**src/rtl/core_run_controller.sv**
```systemverilog
// Purpose : sequences program load into imem, a bounded core run with result signature, then done.
// Latency : start -> LOAD next cycle; N words in >= N cycles; run_cycles RUN cycles; DONE the cycle after.
// Backpres: ld_ready_o high only in LOAD; ld_valid_i bubbles stall the load with no penalty.
//
// Ports:
//   clk_i, reset_i (async, active-low)
//   start_i, prog_len_i, run_cycles_i        : run request, sampled in IDLE/DONE
//   ld_valid_i, ld_ready_o, ld_data_i        : program load stream
//   imem_we_o, imem_addr_o, imem_wdata_o     : instruction-memory write port
//   core_reset_o, core_re_o, mon_result_i    : datapath control and monitored ALU result
//   signature_o, busy_o, done_o, error_o     : run status
module core_run_controller #(
  parameter int DATA_W = 32,
  parameter int ADDR_W = 8,
  parameter int DEPTH  = 256,
  parameter int CYC_W  = 16
) (
  input  logic              clk_i,
  input  logic              reset_i,
  input  logic              start_i,
  input  logic [ADDR_W:0]   prog_len_i,
  input  logic [CYC_W-1:0]  run_cycles_i,
  input  logic              ld_valid_i,
  output logic              ld_ready_o,
  input  logic [DATA_W-1:0] ld_data_i,
  output logic              imem_we_o,
  output logic [ADDR_W-1:0] imem_addr_o,
  output logic [DATA_W-1:0] imem_wdata_o,
  output logic              core_reset_o,
  output logic              core_re_o,
  input  logic [DATA_W-1:0] mon_result_i,
  output logic [DATA_W-1:0] signature_o,
  output logic              busy_o,
  output logic              done_o,
  output logic              error_o
);

  typedef enum logic [1:0] {S_IDLE, S_LOAD, S_RUN, S_DONE} state_e;

  // Word counter is one bit wider than the address so a full DEPTH = 2^ADDR_W
  // program is representable; the address simply wraps after the last word.
  localparam logic [ADDR_W:0] DEPTH_L = (ADDR_W+1)'(DEPTH);

  state_e              state_q, state_d;
  logic [ADDR_W:0]     count_q, count_d;
  logic [ADDR_W:0]     len_q, len_d;
  logic [CYC_W-1:0]    cyc_q, cyc_d;
  logic [CYC_W-1:0]    runc_q, runc_d;
  logic [DATA_W-1:0]   sig_q, sig_d;
  logic                err_q, err_d;

  always_ff @(posedge clk_i or negedge reset_i) begin
    if (!reset_i) begin
      state_q <= S_IDLE;
      count_q <= '0;
      len_q   <= '0;
      cyc_q   <= '0;
      runc_q  <= '0;
      sig_q   <= '0;
      err_q   <= 1'b0;
    end else begin
      state_q <= state_d;
      count_q <= count_d;
      len_q   <= len_d;
      cyc_q   <= cyc_d;
      runc_q  <= runc_d;
      sig_q   <= sig_d;
      err_q   <= err_d;
    end
  end

  always_comb begin
    state_d      = state_q;
    count_d      = count_q;
    len_d        = len_q;
    cyc_d        = cyc_q;
    runc_d       = runc_q;
    sig_d        = sig_q;
    err_d        = err_q;
    ld_ready_o   = 1'b0;
    imem_we_o    = 1'b0;
    imem_addr_o  = '0;
    imem_wdata_o = '0;
    core_reset_o = 1'b1;
    core_re_o    = 1'b0;
    busy_o       = 1'b0;
    done_o       = 1'b0;

    case (state_q)
      S_IDLE, S_DONE: begin
        done_o = (state_q == S_DONE);
        if (start_i) begin
          // Parameters are latched here so changes while busy have no effect.
          count_d = '0;
          sig_d   = '0;
          len_d   = prog_len_i;
          runc_d  = run_cycles_i;
          if (prog_len_i != '0 && prog_len_i <= DEPTH_L) begin
            state_d = S_LOAD;
            err_d   = 1'b0;
          end else begin
            state_d = S_DONE;
            err_d   = 1'b1;
          end
        end
      end

      S_LOAD: begin
        ld_ready_o = 1'b1;
        busy_o     = 1'b1;
        if (ld_valid_i) begin
          imem_we_o    = 1'b1;
          imem_addr_o  = count_q[ADDR_W-1:0];
          imem_wdata_o = ld_data_i;
          count_d      = count_q + 1'b1;
          if (count_q + 1'b1 == len_q) begin
            cyc_d   = '0;
            state_d = (runc_q != '0) ? S_RUN : S_DONE;
          end
        end
      end

      S_RUN: begin
        core_reset_o = 1'b0;
        core_re_o    = 1'b1;
        busy_o       = 1'b1;
        // Rotate-left by one then fold in this cycle's ALU result.
        sig_d = {sig_q[DATA_W-2:0], sig_q[DATA_W-1]} ^ mon_result_i;
        cyc_d = cyc_q + 1'b1;
        if (cyc_q == runc_q - 1'b1) begin
          state_d = S_DONE;
        end
      end

      default: state_d = S_IDLE;
    endcase
  end

  assign signature_o = sig_q;
  assign error_o     = err_q;

endmodule

```
**config.mk**
```make
export PLATFORM = asap7
export DESIGN_NAME = core_run_controller
export DESIGN_NICKNAME = d
export VERILOG_FILES = /design/src/rtl/core_run_controller.sv
export SDC_FILE = /design/constraint.sdc
export NUM_CORES = 1
export LEC_CHECK = 0
export ABC_AREA = 1
export BUFFER_PORTS_ARGS = -buffer_cell BUFx4_ASAP7_75t_R
export CORE_MARGIN = 1
export CORE_UTILIZATION = 55
export CORNER = BC
export CTS_BUF_LIST = BUFx4_ASAP7_75t_R BUFx8_ASAP7_75t_R
export DETAILED_ROUTE_END_ITERATION = 8
export PLACE_DENSITY = 0.83
export SETUP_SLACK_MARGIN = 15.0
export SLEW_MARGIN = 30
export SYNTH_ARGS = -nofsm -noshare
export SYNTH_HDL_FRONTEND = slang
export SYNTH_SLANG_ARGS = --single-unit
```
**constraint.sdc**
```tcl
# times in ps, capacitances in fF
create_clock -name clk_i -period 260 [get_ports clk_i]
set_input_delay 52 -clock clk_i [delete_from_list [all_inputs] [get_ports clk_i]]
set_output_delay 52 -clock clk_i [all_outputs]
set_load 5 [all_outputs]
```
==> results of run 1 <==
-- routing by layer --
metal | global-route usage | wire, microns | share of wire
M2 | 0.254 | 628 | 0.32
M3 | 0.238 | 1010 | 0.51
M4 | 0.0415 | 238 | 0.12
M5 | 0.0441 | 100 | 0.051
M6 | 0 | 0 | 0
M7 | 0 | 0 | 0
-- registers in the layout, indices dropped and copies added (netlist names) --
signal and cells:
error_o 1, signature_o 32, runc_q 16, count_q 9, len_q 9, state_q 2
cyc_q 16
-- report_power, final --
group / internal [uW] / total (uW) / switching [uW]
logic: 210 / 420 / 209
registers: 451 / 474 / 23.0
clock network: 133 / 305 / 173
total: 794 / 1200 / 405
-- per-stage QoR --
| step | hold slack, ps | total power (uW) | cell area (sq um) | utilization |
|---|---|---|---|---|
| floorplan | 35.1 | 734 | 85.1 | - |
| global placement | 39.3 | 897 | 105 | 0.729 |
| detailed placement | 40.4 | 902 | 105 | 0.729 |
| CTS | 20.2 | 1200 | 109 | 0.757 |
| global route | 8.75 | 1230 | 111 | 0.773 |
| finish | 10.0 | 1200 | 111 | 0.773 |
-- how the worst min path moves through the flow --
| stage | start | endpoint | slack, ps | cells after the start |
|---|---|---|---|---|
| final | reset_i | count_q[5]$_DFFE_PN0P_ | 10 | 1 |
| after global placement | error_o$_DFFE_PN0P_ | error_o$_DFFE_PN0P_ | 39 | 1 |
| after floorplan | reset_i | count_q[0]$_DFFE_PN0P_ | 35 | 0 |
| after detailed placement | error_o$_DFFE_PN0P_ | error_o$_DFFE_PN0P_ | 40 | 1 |
| after CTS | run_cycles_i[13] | runc_q[13]$_DFFE_PN0P_ | 20 | 2 |
| after global routing | reset_i | count_q[5]$_DFFE_PN0P_ | 9 | 1 |
-- layout by cell type, fill, tap and decap left out, types with 5 or more instances in the layout --
cell and n:
BUFx4_ASAP7_75t_R 168, DFFASRHQNx1_ASAP7_75t_R 85, TIEHIx1_ASAP7_75t_R 85, INVx1_ASAP7_75t_R 83
NAND2x1_ASAP7_75t_R 73, AND3x1_ASAP7_75t_R 56, NOR2x1_ASAP7_75t_R 43, BUFx3_ASAP7_75t_R 40
AO32x1_ASAP7_75t_R 35, OR2x2_ASAP7_75t_R 24, AO21x1_ASAP7_75t_R 23, OAI21x1_ASAP7_75t_R 21
BUFx6f_ASAP7_75t_R 21, OA21x2_ASAP7_75t_R 20, XOR2x2_ASAP7_75t_R 20, XNOR2x2_ASAP7_75t_R 16
NAND3x1_ASAP7_75t_R 12, AOI21x1_ASAP7_75t_R 10, NOR2x2_ASAP7_75t_R 8, NAND2x2_ASAP7_75t_R 8
INVx2_ASAP7_75t_R 7, AND2x2_ASAP7_75t_R 6, NOR3x1_ASAP7_75t_R 6, OAI22x1_ASAP7_75t_R 5
AO22x1_ASAP7_75t_R 5
-- what timing repair did --
action	4_1_cts	5_1_grt
endpoints found under the setup margin	52	58
resized for setup	31	25
pin swaps	2	17
endpoints found under the hold margin	0	0
cloned	4	1
setup buffers	12	13
-- final cells by class --
cell class / instances / area, sq um
Clock buffer: 12 / 1.37
Fill cell: 694 / 32.6
Multi-Input combinational cell: 403 / 43.5
Tap cell: 88 / 2.57
Tie cell: 85 / 3.72
Clock inverter: 4 / 0.262
Inverter: 90 / 4.08
Sequential cell: 85 / 32.2
Timing Repair Buffer: 222 / 23.4
-- logic make-up (layout without fill, tap and decap cells) --
| family | count (synthesis) | after routing |
|---|---|---|
| other cells | 1 | 85 |
| xor+xnor | 37 | 37 |
| flops | 85 | 85 |
| simple gates | 243 | 243 |
| compound gates | 123 | 123 |
| buf+inv | 118 | 328 |
-- critical path: stages, from the launching register on --
cell	delay [ps]
DFFASRHQNx1_ASAP7_75t_R	50
BUFx6f_ASAP7_75t_R	18
NOR2x2_ASAP7_75t_R	18
BUFx6f_ASAP7_75t_R	21
AND3x1_ASAP7_75t_R	18
BUFx4_ASAP7_75t_R	21
==> flow_summary_export.csv, run 1 <==
group,metric,value,unit
outcome,status,"completed",
timing,max_slew.worst_pin.slew,90.1,ps
global_route,pin_count_of_the_biggest_net_entering_global_routing,86,
yosys,syn_area,81.4,sq um
final_layout,post_route_cells_drive_above_1_share,0.391,
routing,routed-via-count,6735,
global_route,grt_remaining_overflow,0,
clock_network,worst_skew_pair.late_latency,49,ps
clock_network,clock_tree.root_cell,"BUFx4_ASAP7_75t_R",
timing,fin_tns_setup,0,ps
timing,worst_clock_skew,3.68,ps
global_route,gr-usage-all-layers,0.118,
yosys,post_synth.cell_area_avg,0.134,sq um
final_layout,num_antenna_cells,0,
floorplan,die_y,14.2,microns
routing,drc_errors_left,0,
routing,detail_route.vias_per_cell,6.81,
worst_setup_path,critical_path_peak_fanout,11,
yosys,synth_comb_area_leader,"simple AND/OR/NAND/NOR gates",
worst_setup_path,worst_ep_arrival_time,201,ps
clock_network,cts-root-to-sink-buffers,2,
floorplan,placement_rows,44,
clock_network,tritoncts.num_buffers,9,
timing,setup_viol_count_final,0,
power,pwr_density_cell,10800,nW/um^2
routing,drt_first_iter_violations,136,
routing,avgRoutedWirePerCell,1.99,microns
timing,timing_max_transition_violations_final,0,
yosys,yosysTopAreaCellShare,0.396,
yosys,synth_seq_area_share,0.396,
timing,worst_slew_margin_rel,0.718,
yosys,post_synthesis_async_set_or_reset_flop_share,1.00,
worst_setup_path,regToRegSetupSlack,10,ps
yosys,compound_gate_portion_of_the_synthesized_area,0.167,
worst_setup_path,critical_path.reg2reg.endpoint,"cyc_q[12]$_DFFE_PN0P_",
hold_path,hold_path.class,"primary input to async pin",
flow_run,maxCapViolCount,0,
timing,layout_setup_ws,7.49,ps
routing,finalWirelength,1970,microns
floorplan,chipWidth,14.2,microns
placed_design,post-dp-hpwl,1430,microns
placed_design,placed_cells_incl_taps,942,
floorplan,effective_utilization_at_floorplan,0.567,
yosys,post_synth_and_or_nand_nor_area_fraction,0.289,
final_layout,post_layout_nonfiller_instances,989,
worst_setup_path,cp-startpoint,"state_q[0]$_DFFE_PN0P_",
final_layout,area_delta_synth_final,36.4,%
clock_network,clock_sinks,85,
floorplan,core,144,sq um
yosys,adder_cell_fraction_of_synth_area,0,
routing,number_of_iterations_in_the_first_detailed_routing_pass,4,
worst_setup_path,regToRegStartpoint,"count_q[0]$_DFFE_PN0P_",
floorplan,dieArea,201,sq um
worst_setup_path,cp_data_required_time,208,ps
timing,post-route-period-util,0.971,
yosys,synthTopCellsByCount,"INVx1_ASAP7_75t_R, DFFASRHQNx1_ASAP7_75t_R, NAND2x1_ASAP7_75t_R",
floorplan,io_pins,172,
routing,antenna_viol_nets_final,0,
clock_network,cts.hold.buffers_added,0,
yosys,instance_count_of_the_mapped_netlist,607,
global_route,grt_pass1_vias,6170,
yosys,yosys_register_bits,85,
yosys,yosys.cell_types.count,31,
placed_design,gp_congestion,0.623,
worst_setup_path,endpoint,"imem_wdata_o[8]",
timing,clock.fmax,3.96,GHz
placed_design,numPortBuffers,171,
placed_design,dp_worst_setup_slack,10.2,ps
timing,min_period,253,ps
clock_network,cts_tree,"done",
worst_setup_path,worst-r2r-cell-count,10,
yosys,synthTopCellsByArea,"DFFASRHQNx1_ASAP7_75t_R, NAND2x1_ASAP7_75t_R, AND3x1_ASAP7_75t_R",
clock_network,htree_levels,3,
power,vdd_drop_max,4.40,mV
final_layout,finish.net_count,989,
yosys,area_share_of_xor_xnor_cells_in_the_synthesized_design,0.0731,
power,leakagePower,0.0723,uW
yosys,synth_top_area_cell,"DFFASRHQNx1_ASAP7_75t_R",
timing,report.final.hold_viol_count,0,
yosys,dominantRegCellSynth,"DFFASRHQNx1_ASAP7_75t_R",
worst_setup_path,type_of_destination_of_the_critical_path,"primary output",
clock_network,clock_slew_at_the_register_clock_pins_of_the_worst_setup_and_hold_paths,20,ps
global_route,grt_first_pass_wirelength,3010,microns
yosys,most_numerous_cell_in_the_yosys_netlist,"INVx1_ASAP7_75t_R",
yosys,synth-warning-count,1,
timing,rsz0062_at_grt,"true",
worst_setup_path,worst-setup-path-type,"flip-flop to primary output",
worst_setup_path,critical_path.startpoint_type,"flip-flop",
(Power assumes the default switching activity.)
==> inputs of run 2 (changes only) <==
Settings changed: PLACE_DENSITY 0.83 to 0.82.
==> flow_summary_export.csv, run 2 (synthesis results as in run 1) <==
group,metric,value,unit
outcome,status,"completed",
clock_network,cts_tree,"done",
final_layout,num_antenna_cells,0,
routing,routed-wl-m4,247,microns
placed_design,numPortBuffers,171,
routing,finalWirelength,1900,microns
timing,min_period,246,ps
final_layout,layout.cells.most_common,"BUFx4_ASAP7_75t_R",
routing,avgRoutedWirePerCell,1.90,microns
routing,number_of_iterations_in_the_first_detailed_routing_pass,4,
final_layout,area_delta_synth_final,36.6,%
routing,drt_first_iter_violations,148,
clock_network,htree_levels,3,
timing,layout_setup_ws,13.9,ps
timing,timing_max_transition_violations_final,0,
worst_setup_path,critical_path.startpoint_type,"flip-flop",
timing,worst_clock_skew,3.54,ps
placed_design,dp_worst_setup_slack,8.87,ps
final_layout,largest_register_ff_count,32,
flow_run,maxCapViolCount,0,
global_route,grt_first_pass_wirelength,2970,microns
worst_setup_path,critical_path_peak_fanout,8,
hold_path,hold_path.class,"primary input to async pin",
global_route,pin_count_of_the_biggest_net_entering_global_routing,86,
routing,route.layer.m2.wl,617,microns
clock_network,clock_tree.root_cell,"BUFx4_ASAP7_75t_R",
routing,drc_errors_left,0,
placed_design,post-dp-hpwl,1420,microns
floorplan,effective_utilization_at_floorplan,0.567,
floorplan,io_pins,172,
worst_setup_path,type_of_destination_of_the_critical_path,"flip-flop",
timing,post-route-period-util,0.946,
worst_setup_path,cp_data_required_time,295,ps
timing,setup_viol_count_final,0,
global_route,grt_pass1_vias,6324,
timing,clock.fmax,4.06,GHz
global_route,grt_remaining_overflow,0,
power,leakagePower,0.0725,uW
clock_network,cts-root-to-sink-buffers,2,
timing,worst_slew_margin_rel,0.380,
worst_setup_path,worst-setup-path-type,"flip-flop to flip-flop",
worst_setup_path,worst_ep_arrival_time,281,ps
placed_design,gp_congestion,0.630,
floorplan,placement_rows,44,
timing,rsz0062_at_grt,"true",
floorplan,core,144,sq um
routing,routed-wl-m3,949,microns
floorplan,die_y,14.2,microns
timing,report.final.hold_viol_count,0,
power,vdd_drop_max,4.05,mV
global_route,gr-usage-all-layers,0.116,
power,pwr_density_cell,10600,nW/um^2
final_layout,mostFrequentLayoutCells,"BUFx4_ASAP7_75t_R, DFFASRHQNx1_ASAP7_75t_R, TIEHIx1_ASAP7_75t_R",
routing,routed-via-count,6655,
final_layout,finish.net_count,998,
routing,antenna_viol_nets_final,0,
floorplan,dieArea,201,sq um
clock_network,tritoncts.num_buffers,9,
final_layout,post_route_cells_drive_above_1_share,0.394,
clock_network,cts.hold.buffers_added,0,
clock_network,clock_sinks,85,
floorplan,chipWidth,14.2,microns
timing,max_slew.worst_pin.slew,198,ps
routing,detail_route.vias_per_cell,6.68,
timing,fin_tns_setup,0,ps
clock_network,worst_skew_pair.late_latency,49,ps
clock_network,clock_slew_at_the_register_clock_pins_of_the_worst_setup_and_hold_paths,19,ps
[run 2: cell types whose count changed in the layout (fill, tap and decap cells not counted)]
cell                 previous run  this run
NOR2x2_ASAP7_75t_R              8         9
BUFx2_ASAP7_75t_R               0         1
INVx2_ASAP7_75t_R               7         6
AND3x1_ASAP7_75t_R             56        57
BUFx16f_ASAP7_75t_R             1         0
BUFx4_ASAP7_75t_R             168       173
BUFx6f_ASAP7_75t_R             21        13
AND3x4_ASAP7_75t_R              1         0
BUFx4f_ASAP7_75t_R              1         7
BUFx3_ASAP7_75t_R              40        44
INVx1_ASAP7_75t_R              83        84
[run 2: final timing paths]
kind | end | start | depth (start not counted) | slack, ps
max reg2reg | cyc_q[14]$_DFFE_PN0P_ | count_q[0]$_DFFE_PN0P_ | 10 | 14
max in group asynchronous | signature_o[4]$_DFFE_PN0P_ | reset_i | 1 | 182
max | cyc_q[14]$_DFFE_PN0P_ | count_q[0]$_DFFE_PN0P_ | 10 | 14
min in group clk_i | runc_q[5]$_DFFE_PN0P_ | run_cycles_i[5] | 2 | 21
min | count_q[5]$_DFFE_PN0P_ | reset_i | 1 | 20
min reg2reg | error_o$_DFFE_PN0P_ | error_o$_DFFE_PN0P_ | 1 | 40
[run 2: power by group]
part           switching, uW  internal [uW]  total (uW)
combinational            207            208         416
clock                    169            124         293
sequential              22.5            452         474
total                    399            784        1180
[run 2: critical path, stage by stage (launching register included)]
cell and delay, ps:
DFFASRHQNx1_ASAP7_75t_R 51, BUFx3_ASAP7_75t_R 22, XOR2x2_ASAP7_75t_R 26, XNOR2x2_ASAP7_75t_R 21
NOR2x1_ASAP7_75t_R 8, NAND2x1_ASAP7_75t_R 15, NOR2x1_ASAP7_75t_R 12, NAND3x1_ASAP7_75t_R 17
NOR3x2_ASAP7_75t_R 16, NOR2x2_ASAP7_75t_R 19, OA21x2_ASAP7_75t_R 21
[run 2: what timing repair did]
item,4_1_cts,5_1_grt
hold endpoints to repair,0,0
pin swaps,5,12
gates resized for setup,17,28
gates cloned,2,7
setup buffers,16,15
endpoints found under the setup margin,52,58
[run 2: final cells by class]
| cell class | count | area, sq um |
|---|---|---|
| clock buffers | 11 | 1.27 |
| clock inverters | 4 | 0.277 |
| fillers | 673 | 32.5 |
| inverters | 90 | 4.05 |
| multi-input cells | 404 | 43.5 |
| flip-flops and latches | 85 | 32.2 |
| well taps | 88 | 2.57 |
| tie cells | 85 | 3.72 |
| repair buffers | 230 | 23.6 |
[run 2: stage by stage]
step | std cells | util | hold WS (ps) | power (uW) | area, sq um
final | 997 | 0.774 | 19.9 | 1180 | 111
after detailed placement | 942 | 0.729 | 39.6 | 901 | 105
after floorplan | 691 | - | 35.1 | 734 | 85.1
after global routing | 997 | 0.774 | 18.5 | 1220 | 111
after CTS | 975 | 0.755 | 20.2 | 1190 | 109
after global placement | 942 | 0.729 | 39.5 | 897 | 105
[run 2: layer usage]
layer  global-route usage  part of all wire  vias up
M3                  0.233              0.50      519
M1                      -                 -     2504
M5                 0.0410             0.045        0
M7                      0                 0        -
M6                      0                 0        0
M2                  0.246              0.32     3510
M4                 0.0467              0.13      122
